### config.mk
export PLATFORM = ihp-sg13g2
export DESIGN_NAME = multicycle_controller
export DESIGN_NICKNAME = d
export VERILOG_FILES = /design/src/rtl/multicycle_controller.sv
export SDC_FILE = /design/constraint.sdc
export NUM_CORES = 1
export LEC_CHECK = 0
export BUFFER_PORTS_ARGS = -buffer_cell sg13g2_buf_2
export CAP_MARGIN = 30
export CORE_AREA = 20 20 83 86
export DETAILED_ROUTE_END_ITERATION = 10
export DIE_AREA = 0 0 103 106
export PLACE_DENSITY = 0.75
export SYNTH_ARGS = -nofsm -noshare
export SYNTH_HDL_FRONTEND = slang
export SYNTH_SLANG_ARGS = --single-unit
### constraint.sdc
create_clock -name clk -period 1.2 [get_ports clk]
set_clock_uncertainty 0.1 [all_clocks]
set_input_delay 0.12 -clock clk [delete_from_list [all_inputs] [get_ports clk]]
set_output_delay 0.12 -clock clk [all_outputs]
set_load 0.02 [all_outputs]
### src/rtl/multicycle_controller.sv
// Main control FSM for the multicycle RV32I datapath: sequences fetch, decode,
// execute, memory and writeback, and drives every datapath select and enable.
module multicycle_controller #(
    parameter bit STRICT_DECODE = 1'b1
) (
    input  logic        clk,
    input  logic        reset,
    input  logic [31:0] Instr,
    input  logic        Zero,
    input  logic        CarryOut,
    input  logic        Overflow,
    input  logic        Sign,
    output logic        PCWrite,
    output logic        AdrSrc,
    output logic        IRWrite,
    output logic        RegWrite,
    output logic        MemWrite,
    output logic [1:0]  ResultSrc,
    output logic [1:0]  ALUSrcA,
    output logic [1:0]  ALUSrcB,
    output logic [2:0]  ImmSrc,
    output logic [3:0]  ALUControl,
    output logic        IllegalInstr,
    output logic [3:0]  StateDbg
);

    typedef enum logic [3:0] {
        S_FETCH    = 4'd0,
        S_DECODE   = 4'd1,
        S_MEMADR   = 4'd2,
        S_MEMREAD  = 4'd3,
        S_MEMWB    = 4'd4,
        S_MEMWRITE = 4'd5,
        S_EXECR    = 4'd6,
        S_EXECI    = 4'd7,
        S_ALUWB    = 4'd8,
        S_JAL      = 4'd9,
        S_JALRADR  = 4'd10,
        S_JALRJMP  = 4'd11,
        S_BRANCH   = 4'd12,
        S_LUI      = 4'd13
    } state_t;

    localparam logic [6:0] OP_LOAD   = 7'b0000011;
    localparam logic [6:0] OP_STORE  = 7'b0100011;
    localparam logic [6:0] OP_RTYPE  = 7'b0110011;
    localparam logic [6:0] OP_IMM    = 7'b0010011;
    localparam logic [6:0] OP_JAL    = 7'b1101111;
    localparam logic [6:0] OP_JALR   = 7'b1100111;
    localparam logic [6:0] OP_BRANCH = 7'b1100011;
    localparam logic [6:0] OP_LUI    = 7'b0110111;
    localparam logic [6:0] OP_AUIPC  = 7'b0010111;

    localparam logic [3:0] ALU_ADD   = 4'b0000;
    localparam logic [3:0] ALU_SUB   = 4'b0001;
    localparam logic [3:0] ALU_AND   = 4'b0010;
    localparam logic [3:0] ALU_OR    = 4'b0011;
    localparam logic [3:0] ALU_XOR   = 4'b0100;
    localparam logic [3:0] ALU_SLT   = 4'b0101;
    localparam logic [3:0] ALU_SLTU  = 4'b0110;
    localparam logic [3:0] ALU_SLL   = 4'b0111;
    localparam logic [3:0] ALU_SRL   = 4'b1000;
    localparam logic [3:0] ALU_SRA   = 4'b1001;
    localparam logic [3:0] ALU_PASSB = 4'b1010;

    state_t      state_r;
    state_t      next_state_s;
    logic [6:0]  opcode_s;
    logic [2:0]  funct3_s;
    logic [6:0]  funct7_s;
    logic        legal_s;
    logic        pcwrite_s;
    logic        adrsrc_s;
    logic        irwrite_s;
    logic        regwrite_s;
    logic        memwrite_s;
    logic        illegal_s;
    logic [1:0]  resultsrc_s;
    logic [1:0]  alusrca_s;
    logic [1:0]  alusrcb_s;
    logic [3:0]  alucontrol_s;
    logic [2:0]  immsrc_s;
    logic        unused_s;

    assign opcode_s = Instr[6:0];
    assign funct3_s = Instr[14:12];
    assign funct7_s = Instr[31:25];
    assign unused_s = ^{Instr[24:15], Instr[11:7]};

    // Only add/sub and srl/sra (and srli/srai) are distinguished by funct7 bit 5.
    function automatic logic [3:0] alu_decode(input logic [2:0] f3, input logic f7b5,
                                              input logic is_rtype);
        logic [3:0] op;
        case (f3)
            3'b000:  op = (is_rtype && f7b5) ? ALU_SUB : ALU_ADD;
            3'b001:  op = ALU_SLL;
            3'b010:  op = ALU_SLT;
            3'b011:  op = ALU_SLTU;
            3'b100:  op = ALU_XOR;
            3'b101:  op = f7b5 ? ALU_SRA : ALU_SRL;
            3'b110:  op = ALU_OR;
            3'b111:  op = ALU_AND;
            default: op = ALU_ADD;
        endcase
        return op;
    endfunction

    function automatic logic branch_taken(input logic [2:0] f3, input logic z,
                                          input logic c, input logic v, input logic s);
        logic t;
        case (f3)
            3'b000:  t = z;
            3'b001:  t = !z;
            3'b100:  t = s ^ v;
            3'b101:  t = !(s ^ v);
            3'b110:  t = !c;
            3'b111:  t = c;
            default: t = 1'b0;
        endcase
        return t;
    endfunction

    // Relaxed decoding still rejects unknown opcodes and branch funct3 010/011.
    function automatic logic instr_legal(input logic [6:0] op, input logic [2:0] f3,
                                         input logic [6:0] f7);
        logic ok;
        case (op)
            OP_LOAD, OP_STORE: ok = !STRICT_DECODE || (f3 == 3'b010);
            OP_RTYPE:  ok = !STRICT_DECODE || (f7 == 7'h00) ||
                            ((f7 == 7'h20) && ((f3 == 3'b000) || (f3 == 3'b101)));
            OP_IMM: begin
                if (f3 == 3'b001) begin
                    ok = !STRICT_DECODE || (f7 == 7'h00);
                end else if (f3 == 3'b101) begin
                    ok = !STRICT_DECODE || (f7 == 7'h00) || (f7 == 7'h20);
                end else begin
                    ok = 1'b1;
                end
            end
            OP_JALR:   ok = !STRICT_DECODE || (f3 == 3'b000);
            OP_BRANCH: ok = (f3 != 3'b010) && (f3 != 3'b011);
            OP_JAL, OP_LUI, OP_AUIPC: ok = 1'b1;
            default:   ok = 1'b0;
        endcase
        return ok;
    endfunction

    assign legal_s = instr_legal(opcode_s, funct3_s, funct7_s);

    // State register; reset abandons any instruction in flight.
    always_ff @(posedge clk) begin
        if (reset) begin
            state_r <= S_FETCH;
        end else begin
            state_r <= next_state_s;
        end
    end

    // Immediate format follows the opcode in every state.
    always_comb begin
        immsrc_s = 3'b000;
        case (opcode_s)
            OP_LOAD, OP_IMM, OP_JALR: immsrc_s = 3'b000;
            OP_STORE:                 immsrc_s = 3'b001;
            OP_BRANCH:                immsrc_s = 3'b010;
            OP_JAL:                   immsrc_s = 3'b011;
            OP_LUI, OP_AUIPC:         immsrc_s = 3'b100;
            default:                  immsrc_s = 3'b000;
        endcase
    end

    // Next-state and per-state control decode.
    always_comb begin
        pcwrite_s    = 1'b0;
        adrsrc_s     = 1'b0;
        irwrite_s    = 1'b0;
        regwrite_s   = 1'b0;
        memwrite_s   = 1'b0;
        illegal_s    = 1'b0;
        resultsrc_s  = 2'b00;
        alusrca_s    = 2'b00;
        alusrcb_s    = 2'b00;
        alucontrol_s = ALU_ADD;
        next_state_s = S_FETCH;
        case (state_r)
            S_FETCH: begin
                irwrite_s    = 1'b1;
                alusrcb_s    = 2'b10;
                resultsrc_s  = 2'b10;
                pcwrite_s    = 1'b1;
                next_state_s = S_DECODE;
            end
            S_DECODE: begin
                alusrca_s = 2'b01;
                alusrcb_s = 2'b01;
                if (!legal_s) begin
                    illegal_s    = 1'b1;
                    next_state_s = S_FETCH;
                end else begin
                    case (opcode_s)
                        OP_LOAD, OP_STORE: next_state_s = S_MEMADR;
                        OP_RTYPE:  next_state_s = S_EXECR;
                        OP_IMM:    next_state_s = S_EXECI;
                        OP_JAL:    next_state_s = S_JAL;
                        OP_JALR:   next_state_s = S_JALRADR;
                        OP_BRANCH: next_state_s = S_BRANCH;
                        OP_LUI:    next_state_s = S_LUI;
                        OP_AUIPC:  next_state_s = S_ALUWB;
                        default:   next_state_s = S_FETCH;
                    endcase
                end
            end
            S_MEMADR: begin
                alusrca_s    = 2'b10;
                alusrcb_s    = 2'b01;
                next_state_s = (opcode_s == OP_LOAD) ? S_MEMREAD : S_MEMWRITE;
            end
            S_MEMREAD: begin
                adrsrc_s     = 1'b1;
                next_state_s = S_MEMWB;
            end
            S_MEMWB: begin
                resultsrc_s  = 2'b01;
                regwrite_s   = 1'b1;
                next_state_s = S_FETCH;
            end
            S_MEMWRITE: begin
                adrsrc_s     = 1'b1;
                memwrite_s   = 1'b1;
                next_state_s = S_FETCH;
            end
            S_EXECR: begin
                alusrca_s    = 2'b10;
                alucontrol_s = alu_decode(funct3_s, funct7_s[5], 1'b1);
                next_state_s = S_ALUWB;
            end
            S_EXECI: begin
                alusrca_s    = 2'b10;
                alusrcb_s    = 2'b01;
                alucontrol_s = alu_decode(funct3_s, funct7_s[5], 1'b0);
                next_state_s = S_ALUWB;
            end
            S_ALUWB: begin
                regwrite_s   = 1'b1;
                next_state_s = S_FETCH;
            end
            S_JAL, S_JALRJMP: begin
                // PC takes the target held in ALUOut while the ALU forms the link value.
                alusrca_s    = 2'b01;
                alusrcb_s    = 2'b10;
                pcwrite_s    = 1'b1;
                next_state_s = S_ALUWB;
            end
            S_JALRADR: begin
                alusrca_s    = 2'b10;
                alusrcb_s    = 2'b01;
                next_state_s = S_JALRJMP;
            end
            S_BRANCH: begin
                alusrca_s    = 2'b10;
                alucontrol_s = ALU_SUB;
                pcwrite_s    = branch_taken(funct3_s, Zero, CarryOut, Overflow, Sign);
                next_state_s = S_FETCH;
            end
            S_LUI: begin
                alusrcb_s    = 2'b01;
                alucontrol_s = ALU_PASSB;
                next_state_s = S_ALUWB;
            end
            default: begin
                next_state_s = S_FETCH;
            end
        endcase
    end

    assign PCWrite      = pcwrite_s  & ~reset;
    assign IRWrite      = irwrite_s  & ~reset;
    assign RegWrite     = regwrite_s & ~reset;
    assign MemWrite     = memwrite_s & ~reset;
    assign IllegalInstr = illegal_s  & ~reset;
    assign AdrSrc       = adrsrc_s;
    assign ResultSrc    = resultsrc_s;
    assign ALUSrcA      = alusrca_s;
    assign ALUSrcB      = alusrcb_s;
    assign ALUControl   = alucontrol_s;
    assign ImmSrc       = immsrc_s;
    assign StateDbg     = state_r;

endmodule

==> impl_results.md, run 1 <==
* Insertion delay of the later-clocked pin in the worst-skew pair at 130 ps
* Ranking of synthesized cells by area: sg13g2_dfrbpq_1 (13%), sg13g2_nor2_1 (8.3%), sg13g2_o21ai_1 (7.3%)
* Final worst path period share at 98.8%
* Share of Yosys cell area claimed by the top area cell type at 13.1%
* Setup slack of the critical path after layout at 14.0 ps
* Number of flip-flops and latches in the synthesized netlist at 4
* Vias post-DR at 1210
* Average wire per standard cell at 23.7 um
* Transition time at the pin with the least slew margin at 218 ps
* Number of placed cells counting well taps at between 150 and 200
* Max Clock Freq at 0.843 GHz
* Crit-path cells: buf_2 > nand2b_1 > a21oi_2 > o21ai_1 > a221oi_1 > nor2b_2 > buf_8
* Routed vias/inst at 5.99
* Worst Path Max Fanout at 5
* Longest individual stage delay on the worst path at 190 ps
* Total global routing overflow at 0
* Post-cts hold buffer count at 0
* Mean area per synthesized cell at 11.1 um^2
* Ports placed on the boundary at 61
* Worst-path clk slew at 30 ps
* Die width at 103 um
* First drt pass iteration count at 4
* Final non-filler cell total at a little over 200
* Flip-flop count of the largest register, all copies and words added at 4
* TritonCTS clock tree: done
* Area of the die at 10900 um^2
* Post-synthesis to final-layout area growth at 43.4%
* Total chip power at 0.447 mW
* Post-place instance area at 1940 um^2
* Final critical-path required period at 1190 ps
* Most used standard cells in the synthesized netlist: sg13g2_nor2_1 (17), sg13g2_o21ai_1 (12), sg13g2_nand2_1 (10), sg13g2_nor2b_1 (10), sg13g2_nor3_1 (9)
* Worst IR drop on VDD at around 1800 uV
* Number of maximum-capacitance constraint violations at 0
* Worst setup timing slack at the placement stage at -1.93 ps
* Total wire length after detailed routing at 4780 um
* Synth unique cells at 29
* Synth area leader: sg13g2_dfrbpq_1
* Sequential area share after synthesis at 13.1%
* Share of post-route cells with drive strength above 1 at 35.6%
* Starting density of the core at about two fifths
* Antenna violations before repair at 0
* Final setup fails at 0
* Routability congestion estimate from global placement at 0.540
* Number of placement rows at 16
* Signal arrival time at the worst endpoint at 970 ps
* Number of well taps at 0
* RSZ-0062 raised after global routing: true
* Final instance area at 2140 um^2
* Category of the worst setup path capture point: primary output
* Global-route wire length before repair at 6930 um
* Pin count of the biggest net entering global routing at 9
* Most frequently used flop master after synthesis: sg13g2_dfrbpq_1
* Total count of hold-check failures in the final report at 0
* Core Area at 3770 um^2
* Required time worst endpoint at between 900 and 1000 ps
* Outcome: finished clean
* Library cell contributing the largest single delay on the critical path: sg13g2_a221oi_1
* N_diodes at 0
* Power density of the placed cells at 208 nW/um^2
* Total Nets Final at 242
* Cells after synthesis at 135
* Number of input and output port buffers inserted at 45
* Kind of critical path: in -> out
* Critical path startpoint category: primary input
* Most used standard cell by instance count after synthesis: sg13g2_nor2_1
* Class of the tightest hold or removal check: in -> reg
* Cell chosen for the clock root: sg13g2_buf_2
* Detailed Route Iter0 Violations at roughly 120
* Max-slew violation count at 0
* DRC violation count after routing at 0
* H-tree depth at 1
* Via count of the first global-routing pass at 1119
* Aggregate global-route resource usage at under 10%
* Buf/Inv on CP at 2
* Sink count of the clock tree at 4
* Static leakage power at 110 nW
* Area of the mapped netlist at 1500 um^2
* Number of warnings reported in the yosys synthesis log at 1
* Detail Placement HPWL at 3850 um
* Slew HR at a little over 90%
* Number of antenna-violating nets in the routed design at 0
* Number of clock buffers inserted by TritonCTS at 3
* Die Y-Extent at 106 um
* Max-fanout violation count at 0
* Clock Tree Buf Depth at 2
* Crit-path leading delay family: compound AO/OA/AOI/OAI gates
cell families after synthesis:
| logic type | synth area share, % |
|---|---|
| other | 0.485 |
| XOR/XNOR | 5.83 |
| flip-flops | 13.1 |
| multiplexers | 2.43 |
| buffers and inverters | 10.2 |
| AO/OA/AOI/OAI | 23.2 |
| AND/OR/NAND/NOR | 44.8 |
through the flow:
step / hold WS, ps / utilization (%) / TNS, ps
2_1_floorplan: 141 / - / 0
4_1_cts: 159 / 52.3 / 0
3_5_place_dp: 294 / 51.4 / -1.93
6_report: 156 / 56.8 / 0
3_3_place_gp: 295 / 51.4 / 0
5_1_grt: 176 / 56.8 / -69.2
power by group:
group | switching (mW) | internal, mW | total (mW)
Sequential | 0.00195 | 0.184 | 0.186
Combinational | 0.0965 | 0.0863 | 0.183
Clock | 0.0294 | 0.0486 | 0.0781
Total | 0.128 | 0.319 | 0.447
final cells by class:
class                   instances  area [um^2]
fillers                       239         1630
multi-input cells             115         1210
repair buffers                 68          635
flip-flops and latches          4          201
inverters                       8         45.4
tie cells                       4         29.0
clock buffers                   3         27.2
path summary, 6_finish.rpt:
path	start	to	slack, ps	cells after the start
max	Instr[12]	IllegalInstr	10	7
min	reset	StateDbg[3]	160	3
max reg2reg	StateDbg[2]	StateDbg[1]	80	5
min reg2reg	StateDbg[3]	StateDbg[1]	340	3
tightest hold or removal path: cells and delay by family:
family,cells,cell delay (ps)
compound gates,2,130
buf+inv,1,90
per-layer routing:
| metal | vias up | GRT usage [%] | wire length (um) |
|---|---|---|---|
| Metal1 | 612 | - | - |
| Metal2 | 559 | 16.5 | 2560 |
| Metal3 | 39 | 7.37 | 1990 |
| Metal4 | 0 | 0 | 233 |
| Metal5 | - | 0 | 0 |
cell usage in the layout (no fill, tap or decap), drive strengths merged:
master  synthesis  final
nor4            8      8
nand2b          4      4
or2             2      2
o21ai          12     12
xnor2           5      5
nand3           6      6
or4             2      2
nor2           17     17
buf             7     71
nand2          10     10
nor3            9      9
nor2b          11     11
nand4           1      1
tiehi           1      4
dfrbpq          4      4
a21oi           5      5
mux2            2      2
nand3b          2      2
xor2            1      1
a221oi          3      3
a22oi           5      5
and2            3      3
a21o            7      7
inv             8      8
what timing repair did:
action,4_1_cts,5_1_grt
endpoints found under the setup margin,3,8
setup buffers,0,7
pin swaps,0,6
gates resized for setup,2,23
endpoints found under the hold margin,0,0
Note: power is estimated with default switching activity, not from simulation.
==> inputs of run 2 (changes only) <==
--- a/config.mk
+++ b/config.mk
@@ -7,10 +7,12 @@
 export LEC_CHECK = 0
 export BUFFER_PORTS_ARGS = -buffer_cell sg13g2_buf_2
 export CAP_MARGIN = 30
-export CORE_AREA = 20 20 83 86
+export CELL_PAD_IN_SITES_DETAIL_PLACEMENT = 0
+export CELL_PAD_IN_SITES_GLOBAL_PLACEMENT = 1
+export CORE_MARGIN = 17
+export CORE_UTILIZATION = 31
 export DETAILED_ROUTE_END_ITERATION = 10
-export DIE_AREA = 0 0 103 106
-export PLACE_DENSITY = 0.75
+export PLACE_DENSITY = 0.89
 export SYNTH_ARGS = -nofsm -noshare
 export SYNTH_HDL_FRONTEND = slang
 export SYNTH_SLANG_ARGS = --single-unit
==> run 2 against run 1 <==
Register-to-register slack improved by 70 ps. Final cell count decreased by 2.0%. First-iteration DRC count decreased by 29%. Count of clock-buffer cells in the layout unchanged. Combinational power decreased by 9.8%. Sequential share of layout area increased by 0.49 points. Clock power increased by 2%. Routed wire length decreased by 9.9%. Sequential power about the same. Worst setup slack improved by 20 ps.
==> impl_results.md, run 2 (same netlist as run 1, synthesis figures left out) <==
* Die Y-Extent at 103 um (-2.4%)
* Metal4 capacity usage during global routing at 0% (unchanged)
* Worst hold slack at 154 ps (-1.97 ps)
* DRC violation count after routing at 0 (unchanged)
* Number of maximum-capacitance constraint violations at 0 (unchanged)
* Leading cell types in the layout, fill and taps excluded: sg13g2_buf_2 (53), sg13g2_nor2_1 (13), sg13g2_buf_1 (13)
* Outcome: finished clean
* Total wire length after detailed routing at 4310 um (-9.9%)
* Critical path startpoint category: register
* Pin count of the biggest net entering global routing at 9 (unchanged)
* Average wire per standard cell at 21.8 um (-8.0%)
* Post-synthesis to final-layout area growth at 36.3%
* Max-fanout violation count at 0 (unchanged)
* Detail Placement HPWL at 3620 um (-6.0%)
* Kind of critical path: reg -> out
* Worst IR drop on VDD at 1830 uV (+1.7%)
* Via count of the first global-routing pass at 1204 (+7.6%)
* Slew HR at 91.3% (about the same)
* Worst-path clk slew at 30 ps (about the same)
* Signal arrival time at the worst endpoint at 950 ps (-20 ps)
* Most Used Layer, Global Route: Metal2
* Final worst path period share at 97.2% (-1.6 points)
* Clock Tree Buf Depth at 2 (unchanged)
* Routed vias/inst at 5.85 (-2.3%)
* GRT Metal2 Usage at 14.6% (-1.9 points)
* Detailed Route Iter0 Violations at 84 (-29%)
* Number of placement rows at 17 (+1)
* Worst Path Max Fanout at 5 (unchanged)
* Total chip power at 0.430 mW (-3.6%)
* Sink count of the clock tree at 4 (unchanged)
* Static leakage power at 160 nW (+46%)
* Total count of hold-check failures in the final report at 0 (unchanged)
* Final critical-path required period at 1170 ps (-19.6 ps)
* Vias post-DR at 1159 (-4.2%)
* Category of the worst setup path capture point: primary output
* Antenna violations before repair at 0 (unchanged)
* Ports placed on the boundary at 61 (unchanged)
* Final-layout fill cell count at 291 (+22%)
* Number of antenna-violating nets in the routed design at 0 (unchanged)
* Total global routing overflow at 0 (unchanged)
* Routability congestion estimate from global placement at 0.517 (-4.3%)
* Max Clock Freq at 0.857 GHz (+1.7%)
* Number of placed cells counting well taps at 193 (+0.52%)
* Number of well taps at 0 (unchanged)
* Most used cell, CP: sg13g2_buf_2
* Insertion delay of the later-clocked pin in the worst-skew pair at 130 ps (about the same)
* H-tree depth at 1 (unchanged)
* First drt pass iteration count at 4 (unchanged)
* Number of clock buffers inserted by TritonCTS at 3 (unchanged)
* Die width at 103 um (+0.43%)
* Most common library cell in the layout ignoring fill and taps: sg13g2_buf_2
* Max-slew violation count at 0 (unchanged)
* Number of input and output port buffers inserted at 45 (unchanged)
* RSZ-0062 raised after global routing: true
* Metal3 track demand over resource in global routing at 8.32% (+0.94 points)
* Starting density of the core at 33.7% (-6.0 points)
* Global-route wire length before repair at 6960 um (+0.32%)
* Longest individual stage delay on the worst path at 210 ps (+20 ps)
* Total Nets Final at 238 (-1.7%)
* Required time worst endpoint at 980 ps (about the same)
* Final non-filler cell total at 198 (-2.0%)
* Library cell contributing the largest single delay on the critical path: sg13g2_dfrbpq_2
* Area of the die at 10700 um^2 (-2.0%)
* Share of post-route cells with drive strength above 1 at 34.3% (-1.3 points)
* N_diodes at 0 (unchanged)
* Class of the tightest hold or removal check: in -> reg
* Aggregate global-route resource usage at 5.53% (-0.080 points)
* Core Area at 4440 um^2 (+18%)
* TritonCTS clock tree: done
* Transition time at the pin with the least slew margin at 218 ps (+0.137 ps)
* Flip-flop count of the largest register, all copies and words added at 4 (unchanged)
* Power density of the placed cells at 211 nW/um^2 (+1.4%)
* Cell chosen for the clock root: sg13g2_buf_2
* Final setup fails at 0 (unchanged)
* Crit-path cells: buf_1 > nor2b_2 > buf_2 > a22oi_1 > nor2_1 > buf_2
run 2: cell count changes in the layout (fill, tap and decap cells not counted), sizes merged:
cell  change
buf       -4
run 2: routing by layer:
layer	wire (um)	share of wire (%)	vias up
Metal5	0	0	-
Metal4	130	3.0	0
Metal3	1950	45	35
Metal2	2230	52	523
Metal1	-	-	601
run 2: worst paths after layout:
kind / startpoint / endpoint / slack [ps] / cells past startpoint
hold / removal: reset / StateDbg[3] / 150 / 3
setup reg to reg: StateDbg[0] / StateDbg[2] / 150 / 5
hold reg to reg: StateDbg[2] / StateDbg[2] / 270 / 3
setup / recovery: StateDbg[0] / ALUControl[1] / 30 / 6
run 2: final cells by class:
cell class / count / area [um^2] / area share (%)
clock buffers: 3 / 27.2 / 1.34
inverters: 8 / 45.4 / 2.23
multi-input cells: 115 / 1170 / 57.5
flip-flops and latches: 4 / 201 / 9.88
tie cells: 4 / 29.0 / 1.42
repair buffers: 64 / 562 / 27.6
run 2: what timing repair did:
item	4_1_cts	5_1_grt
setup endpoints to repair	3	12
cloned	0	0
setup buffers	0	2
gates resized for setup	3	14
hold buffers	0	0
pin swaps	0	3
run 2: critical path: cells and delay by family, from the launching register on:
family	cells	cell delay, ps
simple gates	2	200
buf+inv	3	310
compound gates	1	90
flops	1	210
run 2: stage by stage:
step	worst slack, ps	TNS (ps)	instance area (um^2)	utilization, %
2_1_floorplan	73.8	0	1520	-
3_3_place_gp	31.2	0	1950	43.9
3_5_place_dp	11.7	0	1950	43.9
4_1_cts	9.14	0	1980	44.6
5_1_grt	-27.2	-68.9	2040	45.9
6_report	33.6	0	2040	45.9
run 2: power by group:
| group | switching (mW) | internal [mW] | total (mW) |
|---|---|---|---|
| Clock | 0.0306 | 0.0486 | 0.0794 |
| Combinational | 0.0904 | 0.0747 | 0.165 |
| Sequential | 0.00204 | 0.184 | 0.186 |
==> inputs of run 3 (changes only) <==
--- a/config.mk
+++ b/config.mk
@@ -9,7 +9,6 @@
 export CAP_MARGIN = 30
 export CELL_PAD_IN_SITES_DETAIL_PLACEMENT = 0
 export CELL_PAD_IN_SITES_GLOBAL_PLACEMENT = 1
-export CORE_MARGIN = 17
 export CORE_UTILIZATION = 31
 export DETAILED_ROUTE_END_ITERATION = 10
 export PLACE_DENSITY = 0.89
==> run 3 against run 2 <==
Fmax grew 3.8%. Worst setup slack gained 43 ps. Final cell count grew 1.5%. Non-clock buffer count grew 3. Routed wire length shrank 4.5%. Critical path depth grew 1. Largest power group unchanged.
==> impl_results.md, run 3 (same netlist as run 1, synthesis figures left out) <==
* Wire length the detailed router placed on Metal2 at 2200 um (-1.1%)
* Class of the tightest hold or removal check: in -> reg
* Sum Neg Setup Slack at 0 ps (unchanged)
* DRC violation count after routing at 0 (unchanged)
* H-tree depth at 1 (unchanged)
* Sink count of the clock tree at 4 (unchanged)
* Total count of hold-check failures in the final report at 0 (unchanged)
* Outcome: finished clean
* Insertion delay of the later-clocked pin in the worst-skew pair at 130 ps (about the same)
* Signal arrival time at the worst endpoint at 900 ps (-50 ps)
* Die width at 104 um (+0.97%)
* Max Clock Freq at 0.890 GHz (+3.8%)
* Vias post-DR at 1097 (-5.3%)
* Number of placement rows at 18 (+1)
* Kind of critical path: in -> out
* Total Nets Final at 241 (+1.3%)
* Cell chosen for the clock root: sg13g2_buf_2
* Max-slew violation count at 0 (unchanged)
* RSZ-0062 raised after global routing: true
* Antenna violations before repair at 0 (unchanged)
* Power density of the placed cells at 208 nW/um^2 (-1.4%)
* Most common library cell in the layout ignoring fill and taps: sg13g2_buf_2
* Post-synthesis to final-layout area growth at 37.0%
* Detailed Route Iter0 Violations at 101 (+20%)
* Final Util at 43.6% (-2.3 points)
* Clock Tree Buf Depth at 2 (unchanged)
* First drt pass iteration count at 4 (unchanged)
* Pin count of the biggest net entering global routing at 9 (unchanged)
* Die Y-Extent at 104 um (+0.97%)
* Starting density of the core at 31.8% (-1.9 points)
* Worst-path clk slew at 30 ps (about the same)
* Routed vias/inst at 5.46 (-6.8%)
* Worst IR drop on VDD at 1710 uV (-6.8%)
* Count of cells along the worst hold path at 3 (unchanged)
* Core Area at 4700 um^2 (+5.9%)
* Critical path startpoint category: primary input
* Total wire length after detailed routing at 4120 um (-4.5%)
* Leading cell types in the layout, fill and taps excluded: sg13g2_buf_2 (49), sg13g2_buf_1 (20), sg13g2_nor2_1 (16)
* Worst Reg-to-Reg Cells at 5 (unchanged)
* Average wire per standard cell at 20.5 um (-5.9%)
* Number of maximum-capacitance constraint violations at 0 (unchanged)
* Slew HR at 92.0% (+0.69 points)
* Number of antenna-violating nets in the routed design at 0 (unchanged)
* Share of post-route cells with drive strength above 1 at 30.8% (-3.5 points)
* Aggregate global-route resource usage at 5.34% (-0.19 points)
* Number of clock buffers inserted by TritonCTS at 3 (unchanged)
* Category of the worst setup path capture point: primary output
* Total global routing overflow at 0 (unchanged)
* Static leakage power at 168 nW (+4.6%)
* Ports placed on the boundary at 61 (unchanged)
* Via count of the first global-routing pass at 1193 (-0.91%)
* Post-cts hold buffer count at 0 (unchanged)
* Metal4 wirelength from detailed routing at 57 um (-56%)
* Detail Placement HPWL at 3500 um (-3.3%)
* Final setup fails at 0 (unchanged)
* Routability congestion estimate from global placement at 0.512 (-0.89%)
* Total length of routed Metal3 wires at 1860 um (-4.8%)
* Required time worst endpoint at 980 ps (about the same)
* Worst Path Max Fanout at 6 (+1)
* Number of input and output port buffers inserted at 45 (unchanged)
* Max-fanout violation count at 0 (unchanged)
* N_diodes at 0 (unchanged)
* Final worst path period share at 93.6% (-3.6 points)
* Flip-flop count of the largest register, all copies and words added at 4 (unchanged)
* Global-route wire length before repair at 6810 um (-2.1%)
* Area of the die at 10900 um^2 (+1.9%)
* Final critical-path required period at 1120 ps (-43.2 ps)
* Transition time at the pin with the least slew margin at 201 ps (-17.4 ps)
* TritonCTS clock tree: done
* Number of well taps at 0 (unchanged)
-- run 3: where the power goes --
| group | internal, mW | switching [mW] |
|---|---|---|
| registers | 0.184 | 0.00246 |
| logic | 0.0754 | 0.0863 |
| clock network | 0.0486 | 0.0297 |
-- run 3: final timing paths --
kind          startpoint           end  slack, ps
min reg2reg  StateDbg[2]   StateDbg[2]        280
max             Instr[4]  IllegalInstr         80
min                reset   StateDbg[3]        160
max reg2reg  StateDbg[3]   StateDbg[1]        120
-- run 3: repair_timing --
action                                  4_1_cts  5_1_grt
pin swaps                                     0        1
setup buffers                                 0        1
resized for setup                             3        9
endpoints found under the setup margin        3        9
-- run 3: through the flow --
stage	power (mW)	setup WS, ps	instance area [um^2]	hold WS (ps)	std cells
finish	0.427	76.8	2050	161	201
global route	0.452	-15.3	2050	179	201
CTS	0.424	20.1	2010	165	200
detailed placement	0.345	8.50	1980	267	197
global placement	0.343	-5.89	1980	268	197
floorplan	0.284	73.8	1520	141	138
-- run 3: worst max-delay path, stage by stage --
cell	delay, ps
sg13g2_buf_2	80
sg13g2_nor2b_2	130
sg13g2_nand3_1	90
sg13g2_nor4_1	150
sg13g2_a221oi_1	120
sg13g2_nor2b_2	120
sg13g2_buf_2	100
-- run 3: final cells by class --
class / instances / area [um^2]
timing repair buffer: 67 / 577
inverter: 8 / 43.5
multi-input combinational: 115 / 1170
sequential: 4 / 201
fill: 343 / 2650
clock buffer: 3 / 27.2
tie: 4 / 29.0
-- run 3: metal layers --
metal   up-vias  share of wire (%)  GRT usage (%)
Metal5        -                  0              0
Metal1      606                  -              -
Metal3       12                 45           8.35
Metal2      479                 53           13.7
Metal4        0                1.4              0
